===== src/rtl/lock_controller.sv =====
// Access-control FSM: acts on the comparator's EQUAL flag when CHECK is sampled in IDLE.
// It drives UNLOCK, ERR and LOCKED_OUT, and enforces a timed lockout after repeated failures.
// `LOCK_ALARM_EN adds the ALARM output. When the macro is undefined, ALARM is tied to 0.
module lock_controller #(
  parameter int MAX_TRIES      = 3,
  parameter int OPEN_CYCLES    = 8,
  parameter int LOCKOUT_CYCLES = 16
) (
  input  logic                             CLK,
  input  logic                             RST,
  input  logic                             CHECK,
  input  logic                             EQUAL,
  output logic                             UNLOCK,
  output logic                             ERR,
  output logic                             LOCKED_OUT,
  output logic                             ALARM,
  output logic                             BUSY,
  output logic [$clog2(MAX_TRIES+1)-1:0]   FAIL_CNT
);

  localparam int FC_W    = $clog2(MAX_TRIES+1);
  localparam int CNT_MAX = (OPEN_CYCLES > LOCKOUT_CYCLES) ? OPEN_CYCLES : LOCKOUT_CYCLES;
  localparam int CNT_W   = ($clog2(CNT_MAX) < 1) ? 1 : $clog2(CNT_MAX);

  typedef enum logic [1:0] {IDLE, OPEN, FAIL, LOCKOUT} state_t;

  state_t           state;
  logic [CNT_W-1:0] cnt;
  logic             last_try;
  logic             lock_enter;

  assign BUSY       = (state != IDLE);
  // The attempt that reaches MAX_TRIES locks out instead of pulsing ERR.
  assign last_try   = (int'(FAIL_CNT) + 1) >= MAX_TRIES;
  assign lock_enter = (state == IDLE) && CHECK && !EQUAL && last_try;

  always_ff @(posedge CLK or posedge RST) begin
    if (RST) begin
      state      <= IDLE;
      cnt        <= '0;
      FAIL_CNT   <= '0;
      UNLOCK     <= 1'b0;
      ERR        <= 1'b0;
      LOCKED_OUT <= 1'b0;
    end else begin
      ERR <= 1'b0;
      case (state)
        IDLE: if (CHECK) begin
          if (EQUAL) begin
            state    <= OPEN;
            FAIL_CNT <= '0;
            cnt      <= CNT_W'(OPEN_CYCLES - 1);
            UNLOCK   <= 1'b1;
          end else if (last_try) begin
            state      <= LOCKOUT;
            FAIL_CNT   <= FC_W'(MAX_TRIES);
            cnt        <= CNT_W'(LOCKOUT_CYCLES - 1);
            LOCKED_OUT <= 1'b1;
          end else begin
            state    <= FAIL;
            FAIL_CNT <= FAIL_CNT + FC_W'(1);
            ERR      <= 1'b1;
          end
        end
        FAIL: state <= IDLE;
        OPEN: begin
          if (cnt == '0) begin
            state  <= IDLE;
            UNLOCK <= 1'b0;
          end else begin
            cnt <= cnt - CNT_W'(1);
          end
        end
        LOCKOUT: begin
          if (cnt == '0) begin
            state      <= IDLE;
            LOCKED_OUT <= 1'b0;
            FAIL_CNT   <= '0;
          end else begin
            cnt <= cnt - CNT_W'(1);
          end
        end
        default: state <= IDLE;
      endcase
    end
  end

`ifdef LOCK_ALARM_EN
  // Follows next-cycle LOCKED_OUT. A CHECK during lockout (tamper) also raises it for one cycle.
  always_ff @(posedge CLK or posedge RST) begin
    if (RST) ALARM <= 1'b0;
    else     ALARM <= lock_enter || ((state == LOCKOUT) && ((cnt != '0) || CHECK));
  end
`else
  assign ALARM = 1'b0;
`endif

endmodule

===== config.mk =====
export PLATFORM = ihp-sg13g2
export DESIGN_NAME = lock_controller
export DESIGN_NICKNAME = d
export VERILOG_FILES = /design/src/rtl/lock_controller.sv
export SDC_FILE = /design/constraint.sdc
export NUM_CORES = 1
export LEC_CHECK = 0
export BUFFER_PORTS_ARGS = -buffer_cell sg13g2_buf_2
export CAP_MARGIN = 30
export CORE_AREA = 18 18 81 84
export DETAILED_ROUTE_END_ITERATION = 16
export DIE_AREA = 0 0 99 102
export SYNTH_ARGS = -nofsm -noshare
export SYNTH_HDL_FRONTEND = slang
export SYNTH_SLANG_ARGS = --single-unit

===== constraint.sdc =====
create_clock -name CLK -period 1.7 [get_ports CLK]
set_clock_uncertainty 0.1 [all_clocks]
set_input_delay 0.085 -clock CLK [delete_from_list [all_inputs] [get_ports CLK]]
set_output_delay 0.085 -clock CLK [all_outputs]
set_load 0.01 [all_outputs]

==> metrics, run 1 <==
CTS Buf Count 3; Hold Path Stages 3; post-detail-place hpwl 1232 microns; initial core utilization 23.57%; Die Height 102 microns; antenna violations before repair 0; Gates resized, CTS repair 0; share of cells above drive strength 1 16.90%; Rows 17; number of global-route vias before repair 433; max_cap viols 0; largest net degree at the start of global routing 9; CP endpoint kind register; grt ovf 0; GRT Metal4 Usage 0%; Seq/Total Area, Yosys 57.01%; DR vias 404; Slew Limit Fails 0; Metal3 global-route usage 3.753%; crit-path max FO 5; WP data required 1.66 ns; CTS tree done; DRC errors left 0; n_taps 0; Tightest Pin Transition 0.2319 ns; worst setup path class reg -> reg; Crit path arrival time 1.07 ns; Crit path max-delay family simple AND/OR/NAND/NOR gates; Final Critical Period 1.115 ns; Worst Path Buf+Inv 0; postcts setup bufs 0; final worst path period share 65.59%; post-synth top area share 57.01%; # hold bufs at CTS 1; Distinct cells, synth 19; Clock Path Buffers 2; RSZ-0062 raised after global routing no; worst-path cell chain or3_1 -> nor3_1 -> or2_1 -> mux2_1; final setup vio count 0; Setup Total Neg Slack 0 ns; f_max 896.8 MHz; Clock Tree Root buf_2; Via density 5.690; mapped cell area 945.3 sq um; Metal2 Use GR 6.488%; grt peak-use layer Metal2; Antenna diodes 0; pwr/cell area 850.2 nW/um^2; synthesis-stage register bit count 11; Die ar. 10,100 sq um; Final Hold Fails 0; largest cells by area after synthesis dfrbpq_1 57%, inv_1 4.6%, nor2_1 4.6%; Main synth FF type dfrbpq_1; Syn. warnings 1; WL/cell 21.31 microns; Die Wd 99 microns; Syn Inst Count 57; Worst slew margin 90.75%; Worst-path clk slew 0.06 ns; most common cell in the synthesized netlist dfrbpq_1; Clock H-tree levels 1; first-pass GRT wire length 2577 microns; Synth area leader dfrbpq_1; pins over their fanout limit 0; initial DRC count 45; GRT Total Usage 2.493%; Pleak 183.3 nW; clk sinks 11; multi-input combinational cell area 348.4 sq um; syn_nets 61; post-route ant nets 0; Routed WL 1513 microns; status completed; critical path's largest stage delay 0.22 ns; Min-Delay Path Class in -> reg; drt first pass iters 2; FILL cells 291; area grow syn2layout 13.82%; Final Net Count 76; Port-buffer cells 9; VDD IR-drop max 0.001828 V; critical path launch point type register; Core ar. 4010 sq um; Reg area 538.9 sq um; CP max-delay cell dfrbpq_1; Avg Synthesized Cell Area 16.58 sq um; Final Util 26.83%; GP Congestion 0.4592; r2r worst-path depth 4; Post-synth top cells 11 x dfrbpq_1, 8 x inv_1, 6 x nor2_1; Critical Path Stages 4; worst-skew pair later-pin latency 0.17 ns; io pins 11
[flip-flops by register name, indices dropped and copies added, names as in the netlist]
signal      count
ERR             1
state           2
FAIL_CNT        2
cnt             4
UNLOCK          1
LOCKED_OUT      1
[worst min-delay path, delay by kind of cell]
family	cells	cell delay [ns]
buffers and inverters	1	0.06
AOI/OAI and AO/OA	1	0.07
and+or+nand+nor	1	0.04
[cell type report]
class                      instances  area share [%]
inverter                           8           4.047
clock buffer                       3           2.530
clock inverter                     1          0.5059
sequential                        11           50.08
tie                                1          0.6745
timing repair buffer              11           9.781
multi-input combinational         36           32.38
[cells by family after synthesis]
group,Yosys count,synth area share [%]
buffers and inverters,9,5.375
AOI/OAI and AO/OA,10,10.35
muxes,2,3.839
and+or+nand+nor,24,22.65
other,1,0.7679
DFF,11,57.01
[final timing paths]
path	start	end	slack, ns
worst max-delay path	cnt[1]	FAIL_CNT[0]	0.58
worst min-delay path	CHECK	UNLOCK	0.02
worst max register to register	cnt[1]	FAIL_CNT[0]	0.58
worst min register to register	LOCKED_OUT	LOCKED_OUT	0.19
max in group asynchronous	RST	FAIL_CNT[1]	1.12
min in group asynchronous	RST	state[1]	0.07
[through the flow]
step	hold slack [ns]	setup slack (ns)	power, W	area, sq um	instances
6_report	0.02243	0.5849	0.0009148	1076	71
5_1_grt	0.005417	0.4959	0.0009800	1076	71
4_1_cts	0.01804	0.5913	0.0009210	1076	71
3_5_place_dp	0.1695	0.6169	0.0008324	1027	66
3_3_place_gp	0.1671	0.6219	0.0008250	1027	66
2_1_floorplan	0.06418	0.7039	0.0007376	945.3	57
[report_power, final]
group,switching (W),internal (W)
combinational,0.000133,0.000122
clock,0.0000532,0.0000370
sequential,0.0000618,0.000508
[layout by cell type (no fill, tap or decap), drive strengths merged]
master	count
a21oi	2
a22oi	4
and2	1
buf	13
dfrbpq	11
dlygate4sd3	1
inv	9
mux2	2
nand2	4
nand2b	2
nand3	1
nand4	1
nor2	6
nor2b	1
nor3	2
o21ai	4
or2	3
or3	2
or4	1
tielo	1
[routing by layer]
metal / wire length (microns) / share of wire (%)
Metal4: 24 / 1.6
Metal5: 0 / 0
Metal2: 824 / 54
Metal3: 664 / 44
Note: power is estimated with default switching activity, not from simulation.
==> inputs of run 2 (changes only) <==
--- a/config.mk
+++ b/config.mk
@@ -5,6 +5,7 @@
 export SDC_FILE = /design/constraint.sdc
 export NUM_CORES = 1
 export LEC_CHECK = 0
+export ABC_AREA = 1
 export BUFFER_PORTS_ARGS = -buffer_cell sg13g2_buf_2
 export CAP_MARGIN = 30
 export CORE_AREA = 18 18 81 84
==> constraint.sdc (replaced) <==
create_clock -name CLK -period 1 [get_ports CLK]
set_clock_uncertainty 0.1 [all_clocks]
set_input_delay 0.05 -clock CLK [delete_from_list [all_inputs] [get_ports CLK]]
set_output_delay 0.05 -clock CLK [all_outputs]
set_load 0.01 [all_outputs]
==> run 2 against run 1 <==
Net effect: cell area up 14%; synthesized cell count up 28%; die area is the same; non-clock buffer count rose by 4; global-route usage rose by 0.23 points; sequential share of layout area decreased by 5.6 points; cell count rose by 28%; utilization grew 3.8 points; synthesized area rose by 10%; sequential power up 73%; register-to-register slack got worse by 0.51 ns; total power grew 95%; critical endpoint is now cnt[0]; highest routed layer unchanged.
==> metrics, run 2 <==
Avg Synthesized Cell Area 14.27 sq um (was 16.58 sq um); Die ar. 10,100 sq um (unchanged); Final Util 30.63% (was 26.83%); Distinct cells, synth 16 (was 19); share of cells above drive strength 1 29.67% (was 16.90%); DR vias 495 (was 404); worst-path cell chain dlygate4sd3_1 -> buf_2 -> inv_2 -> nand2_2 -> nand3_1 -> nand2_2 -> inv_2 -> nand2_1 -> nand2_1 (was or3_1 -> nor3_1 -> or2_1 -> mux2_1); largest family of logic cells by synthesized area simple AND/OR/NAND/NOR gates (unchanged); grt ovf 0 (unchanged); crit-path max FO 6 (was 5); Worst Path Buf+Inv 4 (was 0); Final WS setup 0.05001 ns (was 0.5849 ns); largest cells by area after synthesis dfrbpq_1 52%, nand2_1 14%, o21ai_1 7.0% (was dfrbpq_1 57%, inv_1 4.6%, nor2_1 4.6%); post-detail-place hpwl 1367 microns (was 1232 microns); Port-buffer cells 9 (unchanged); CP endpoint kind register (unchanged); Crit path max-delay family buffers and inverters (was simple AND/OR/NAND/NOR gates); drt first pass iters 4 (was 2); Die Height 102 microns (unchanged); largest net degree at the start of global routing 8 (was 9); Clk pwr share 8.7% (was 9.9%); syn_nets 77 (was 61); post-synthesis mux area share 0% (was 3.839%); Via density 5.440 (was 5.690); Crit path arrival time 0.90 ns (was 1.07 ns); Main synth FF type dfrbpq_1 (unchanged); area grow syn2layout 17.94% (was 13.82%); Place WS 0.06505 ns (was 0.6169 ns); multi-input combinational cell area 428.2 sq um (was 348.4 sq um); worst-skew pair later-pin latency 0.17 ns (about the same); biggest registers after layout cnt x4, FAIL_CNT x2, state x2 (unchanged); Worst-path clk slew 0.07 ns (was 0.06 ns); Final Net Count 96 (was 76); Simple-Gate Fraction of Synth Area 29.62% (was 22.65%); io pins 11 (unchanged); xor/xnor share of the synthesized area 0% (unchanged); initial core utilization 25.97% (was 23.57%); Largest Register cnt (unchanged); Clock Path Buffers 2 (unchanged); commonest non-fill, non-tap cell in the layout nand2_1 (was buf_2); Net Sw Frac 32.61% (was 27.09%); max_cap viols 0 (unchanged); total power 0.001784 W (was 0.0009148 W); Setup Total Neg Slack 0 ns (unchanged); Tightest Pin Transition 0.1901 ns (was 0.2319 ns); Comb power frac 36.1% (was 27.8%); number of global-route vias before repair 495 (was 433); Pleak 175.7 nW (was 183.3 nW); Metal3 routed WL 759 microns (was 664 microns); VDD IR-drop max 0.01057 V (was 0.001828 V); Internal Power 0.001202 W (was 0.0006668 W); CP max-delay cell dlygate4sd3_1 (was dfrbpq_1); initial DRC count 70 (was 45); Seq pwr share 55.2% (was 62.3%); max layer used Metal4 (unchanged); Final Hold Fails 0 (unchanged); DRC errors left 0 (unchanged); CTS tree done (unchanged); synthesis-stage register bit count 11 (unchanged); post-route ant nets 0 (unchanged); Metal4 routed WL 42 microns (was 24 microns); Synth area leader dfrbpq_1 (unchanged); Syn Inst Count 73 (was 57); critical path launch point type input pin (was register); P_sw 0.0005819 W (was 0.0002479 W); Slew Limit Fails 0 (unchanged); pwr/cell area 1453 nW/um^2 (was 850.2 nW/um^2); n_taps 0 (unchanged); WP data required 0.95 ns (was 1.66 ns); Metal2 wire length 1073 microns (was 824 microns); Die Wd 99 microns (unchanged); Reg area 546.1 sq um (was 538.9 sq um); Routed WL 1874 microns (was 1513 microns); most common cell in the synthesized netlist nand2_1 (was dfrbpq_1); GRT Total Usage 2.722% (was 2.493%); f_max 1053 MHz; WL/cell 20.59 microns (was 21.31 microns); Syn. warnings 1 (unchanged); Worst slew margin 92.42% (was 90.75%); Clock Tree Root buf_2 (unchanged); Min-Delay Path Class in -> async (was in -> reg); FILL cells 287 (was 291); status completed (unchanged); Largest register FFs 4 (unchanged); final worst path period share 95.00%; GP Congestion 0.4543 (was 0.4592); Antenna diodes 0 (unchanged); first-pass GRT wire length 2901 microns (was 2577 microns); CTS Buf Count 3 (unchanged); clk sinks 11 (unchanged); Core ar. 4010 sq um (unchanged); critical path's largest stage delay 0.36 ns (was 0.22 ns); mapped cell area 1041 sq um (was 945.3 sq um); Compound-Gate Fraction of Synth Area 10.80% (was 10.35%); worst setup path class in -> reg (was reg -> reg); pins over their fanout limit 0 (unchanged); commonest cells after routing, fill and taps aside 18 x nand2_1, 13 x buf_2, 11 x inv_1 (was 12 x buf_2, 11 x dfrbpq_1, 9 x inv_1); Post-synth top cells 20 x nand2_1, 11 x dfrbpq_1, 11 x inv_1, 8 x o21ai_1, 5 x nand3_1 (was 11 x dfrbpq_1, 8 x inv_1, 6 x nor2_1); antenna violations before repair 0 (unchanged); post-synth top area share 51.74% (was 57.01%); final setup vio count 0 (unchanged); Clock H-tree levels 1 (unchanged); Rows 17 (unchanged); Seq/Total Area, Yosys 51.74% (was 57.01%); Final Critical Period 0.9500 ns
-- run 2: cell types whose count changed after synthesis, moves of 3 or more --
cell | previous run | this run
nand2_2 | 0 | 3
nand3_1 | 1 | 5
o21ai_1 | 4 | 8
inv_1 | 8 | 11
a22oi_1 | 4 | 0
nor2_1 | 6 | 1
or2_1 | 3 | 0
nand2_1 | 4 | 20
-- run 2: worst paths after layout --
check	from	end	slack, ns	cells past startpoint
worst max-delay path	EQUAL	cnt[0]	0.05	9
worst min-delay path	RST	cnt[1]	0.13	2
worst max register to register	cnt[2]	cnt[3]	0.07	5
worst min register to register	LOCKED_OUT	LOCKED_OUT	0.20	2
max in group asynchronous	RST	state[0]	0.49	3
min in group CLK	LOCKED_OUT	LOCKED_OUT	0.20	2
-- run 2: logic make-up (layout without fill, tap and decap cells) --
group                  Yosys count  after routing
and+or+nand+nor                 36             36
buffers and inverters           13             31
AOI/OAI and AO/OA               12             12
DFF                             11             11
other                            1              1
-- run 2: timing repair --
action                     in CTS  in global routing
hold endpoints to repair        2                  0
setup buffers                   0                  3
setup endpoints to repair       0                  6
hold buffers                    2                  0
gates resized for setup         0                  7
-- run 2: layout make-up --
type / count / area share [%]
clock buffer: 3 / 2.216
clock inverter: 1 / 0.4431
inverter: 12 / 5.613
multi-input combinational: 48 / 34.86
sequential: 11 / 44.46
tie: 1 / 0.5908
timing repair buffer: 15 / 11.82
-- run 2: per-stage QoR --
| step | instance area (sq um) | cells | hold WS (ns) |
|---|---|---|---|
| after floorplan | 1041 | 73 | 0.05900 |
| after global placement | 1125 | 82 | 0.1554 |
| after detailed placement | 1125 | 82 | 0.1507 |
| after CTS | 1190 | 88 | 0.1378 |
| after global routing | 1228 | 91 | 0.1460 |
| final | 1228 | 91 | 0.1288 |
-- run 2: layer usage --
| metal | up-vias | GRT usage, % |
|---|---|---|
| Metal1 | 275 | - |
| Metal2 | 209 | 6.958 |
| Metal3 | 11 | 4.199 |
| Metal4 | 0 | 0 |
| Metal5 | - | 0 |
-- run 2: power groups by stage --
stage	registers [W]	logic (W)	clock network (W)
4_1_cts	0.000972	0.000589	0.000159
5_1_grt	0.00100	0.000738	0.000180
3_3_place_gp	0.000979	0.000565	0
6_report	0.000986	0.000644	0.000155
3_5_place_dp	0.000985	0.000575	0
2_1_floorplan	0.000978	0.000399	0
==> inputs of run 3 (changes only) <==
==> constraint.sdc (replaced) <==
create_clock -name CLK -period 1.06 [get_ports CLK]
set_clock_uncertainty 0.1 [all_clocks]
set_input_delay 0.053 -clock CLK [delete_from_list [all_inputs] [get_ports CLK]]
set_output_delay 0.053 -clock CLK [all_outputs]
set_load 0.01 [all_outputs]
==> run 3 against run 2 <==
Net effect: total power decreased by 9.3%; cell area decreased by 3.0%; critical path depth unchanged; utilization decreased by 0.91 points; routed wire length decreased by 8.1%; highest routed layer unchanged; register-to-register slack improved by 0.03 ns; sequential share of layout area increased by 0.90 points.
==> metrics, run 3 (synthesized netlist as in run 2, its figures left out) <==
VDD IR-drop max 0.005898 V (was 0.01057 V); Worst-path clk slew 0.07 ns (about the same); Via density 5.625 (was 5.440); postcts setup bufs 0 (unchanged); io pins 11 (unchanged); Clock Path Buffers 2 (unchanged); grt peak-use layer Metal2 (unchanged); commonest cells after routing, fill and taps aside 20 x nand2_1, 13 x buf_2, 12 x inv_1 (was 18 x nand2_1, 13 x buf_2, 11 x inv_1); Final Critical Period 1.007 ns; worst-skew pair later-pin latency 0.17 ns (about the same); commonest non-fill, non-tap cell in the layout nand2_1 (unchanged); CP endpoint kind register (unchanged); Antenna diodes 0 (unchanged); initial DRC count 50 (was 70); Slew Limit Fails 0 (unchanged); area grow syn2layout 14.46% (was 17.94%); max_cap viols 0 (unchanged); pwr/cell area 1358 nW/um^2 (was 1453 nW/um^2); largest net degree at the start of global routing 8 (unchanged); Metal2 wire length 941 microns (was 1073 microns); Net Sw Frac 32.17% (was 32.61%); drt first pass iters 4 (unchanged); Largest Register cnt (unchanged); Die Height 102 microns (unchanged); status completed (unchanged); WP data required 1.02 ns (was 0.95 ns); worst-path cell chain dlygate4sd3_1 -> buf_2 -> inv_1 -> nand2_1 -> nand3_1 -> nand2_2 -> inv_2 -> nand2_1 -> nand2_1 (was dlygate4sd3_1 -> buf_2 -> inv_2 -> nand2_2 -> nand3_1 -> nand2_2 -> inv_2 -> nand2_1 -> nand2_1); Crit path arrival time 0.97 ns (was 0.90 ns); Internal Power 0.001098 W (was 0.001202 W); CTS Buf Count 3 (unchanged); Port-buffer cells 9 (unchanged); GP Congestion 0.4544 (was 0.4543); total power 0.001619 W (was 0.001784 W); clk sinks 11 (unchanged); share of cells above drive strength 1 23.86% (was 29.67%); Metal3 global-route usage 4.274% (was 4.199%); post-detail-place hpwl 1381 microns (was 1367 microns); DR vias 495 (unchanged); Core ar. 4010 sq um (unchanged); number of global-route vias before repair 490 (was 495); Tightest Pin Transition 0.1565 ns (was 0.1901 ns); critical path's largest stage delay 0.36 ns (about the same); r2r worst-path depth 7 (was 5); Clock Tree Root buf_2 (unchanged); Clk pwr share 9.1% (was 8.7%); P_sw 0.0005209 W (was 0.0005819 W); Setup Total Neg Slack 0 ns (unchanged); biggest registers after layout cnt x4, FAIL_CNT x2, state x2 (unchanged); CP max-delay cell dlygate4sd3_1 (unchanged); Final Net Count 93 (was 96); final setup vio count 0 (unchanged); Metal2 Use GR 6.911% (was 6.958%); Clock H-tree levels 1 (unchanged); GRT Metal4 Usage 0% (unchanged); Crit path max-delay family buffers and inverters (unchanged); n_taps 0 (unchanged); Worst Path Buf+Inv 4 (unchanged); RSZ-0062 raised after global routing no; Worst slew margin 93.76% (was 92.42%); grt ovf 0 (unchanged); CP dominant cell by count nand2_1; GRT Total Usage 2.733% (was 2.722%); DRC errors left 0 (unchanged); post-route ant nets 0 (unchanged); Largest register FFs 4 (unchanged); f_max 992.8 MHz; Metal3 routed WL 736 microns (was 759 microns); Die Wd 99 microns (unchanged); Die ar. 10,100 sq um (unchanged); first-pass GRT wire length 2800 microns (was 2901 microns); critical path launch point type input pin (unchanged); Final Hold Fails 0 (unchanged); Rows 17 (unchanged); antenna violations before repair 0 (unchanged); crit-path max FO 6 (unchanged); pins over their fanout limit 0 (unchanged); Crit Reg-Reg Endpoint cnt[2] (was cnt[3]); final worst path period share 95.02%; CTS tree done (unchanged); Pleak 179.4 nW (was 175.7 nW); Metal4 routed WL 45 microns (was 42 microns); Seq pwr share 56.9% (was 55.2%); WL/cell 19.58 microns (was 20.59 microns); Comb power frac 34.0% (was 36.1%); Min-Delay Path Class in -> async (unchanged); Worst R2R Start cnt[1] (was cnt[2]); Routed WL 1723 microns (was 1874 microns); FF-to-FF setup slack 0.10 ns (was 0.07 ns); initial core utilization 25.97% (unchanged); worst setup path class in -> reg (unchanged)
## run 3: power groups by stage
stage / clock network (W) / registers (W) / logic, W
2_1_floorplan: 0 / 0.000923 / 0.000376
3_3_place_gp: 0 / 0.000923 / 0.000533
3_5_place_dp: 0 / 0.000931 / 0.000542
4_1_cts: 0.000153 / 0.000917 / 0.000555
5_1_grt: 0.000171 / 0.000934 / 0.000636
6_report: 0.000147 / 0.000922 / 0.000550
## run 3: cell type report
type                    count  area [sq um]
clock buffers               3         27.22
clock inverters             1         5.443
fillers                   279          2818
inverters                  12         67.13
multi-input cells          48         420.9
flip-flops and latches     11         540.7
tie cells                   1         7.258
repair buffers             12         123.4
## run 3: per-stage QoR
stage	std cells	hold slack, ns	util, %	setup slack [ns]	cell area [sq um]
final	88	0.09958	29.73	0.05275	1192
after global routing	88	0.1329	29.73	0.003633	1192
after CTS	88	0.1120	29.68	0.05339	1190
after detailed placement	82	0.1564	28.05	0.1144	1125
after global placement	82	0.1580	28.05	0.1094	1125
after floorplan	73	0.06200	-	0.2227	1041
## run 3: repair_timing
item / 4_1_cts / 5_1_grt
hold endpoints to repair: 3 / 0
endpoints found under the setup margin: 0 / 1
hold buffers: 2 / 0
gates resized for setup: 0 / 1
## run 3: how the worst max path moves through the flow
stage,startpoint,endpoint,slack [ns],cells after the start
after global placement,state[0],LOCKED_OUT,0.11,6
after floorplan,state[0],LOCKED_OUT,0.22,6
final,EQUAL,cnt[2],0.05,9
after CTS,EQUAL,cnt[2],0.05,9
after global routing,EQUAL,cnt[2],0.004,9
after detailed placement,state[0],cnt[2],0.11,6
## run 3: routing by layer
layer / vias to the layer above / part of all wire [%]
Metal5: - / 0
Metal4: 0 / 2.6
Metal3: 10 / 43
Metal2: 216 / 55
Metal1: 269 / -
## run 3: worst reg2reg max path: stages (launching register included)
cell      delay, ns
dfrbpq_1       0.22
nor2_2         0.10
nand3_1        0.10
nand2_2        0.06
nand2_2        0.10
inv_2          0.06
nand2_1        0.07
nand2_1        0.05
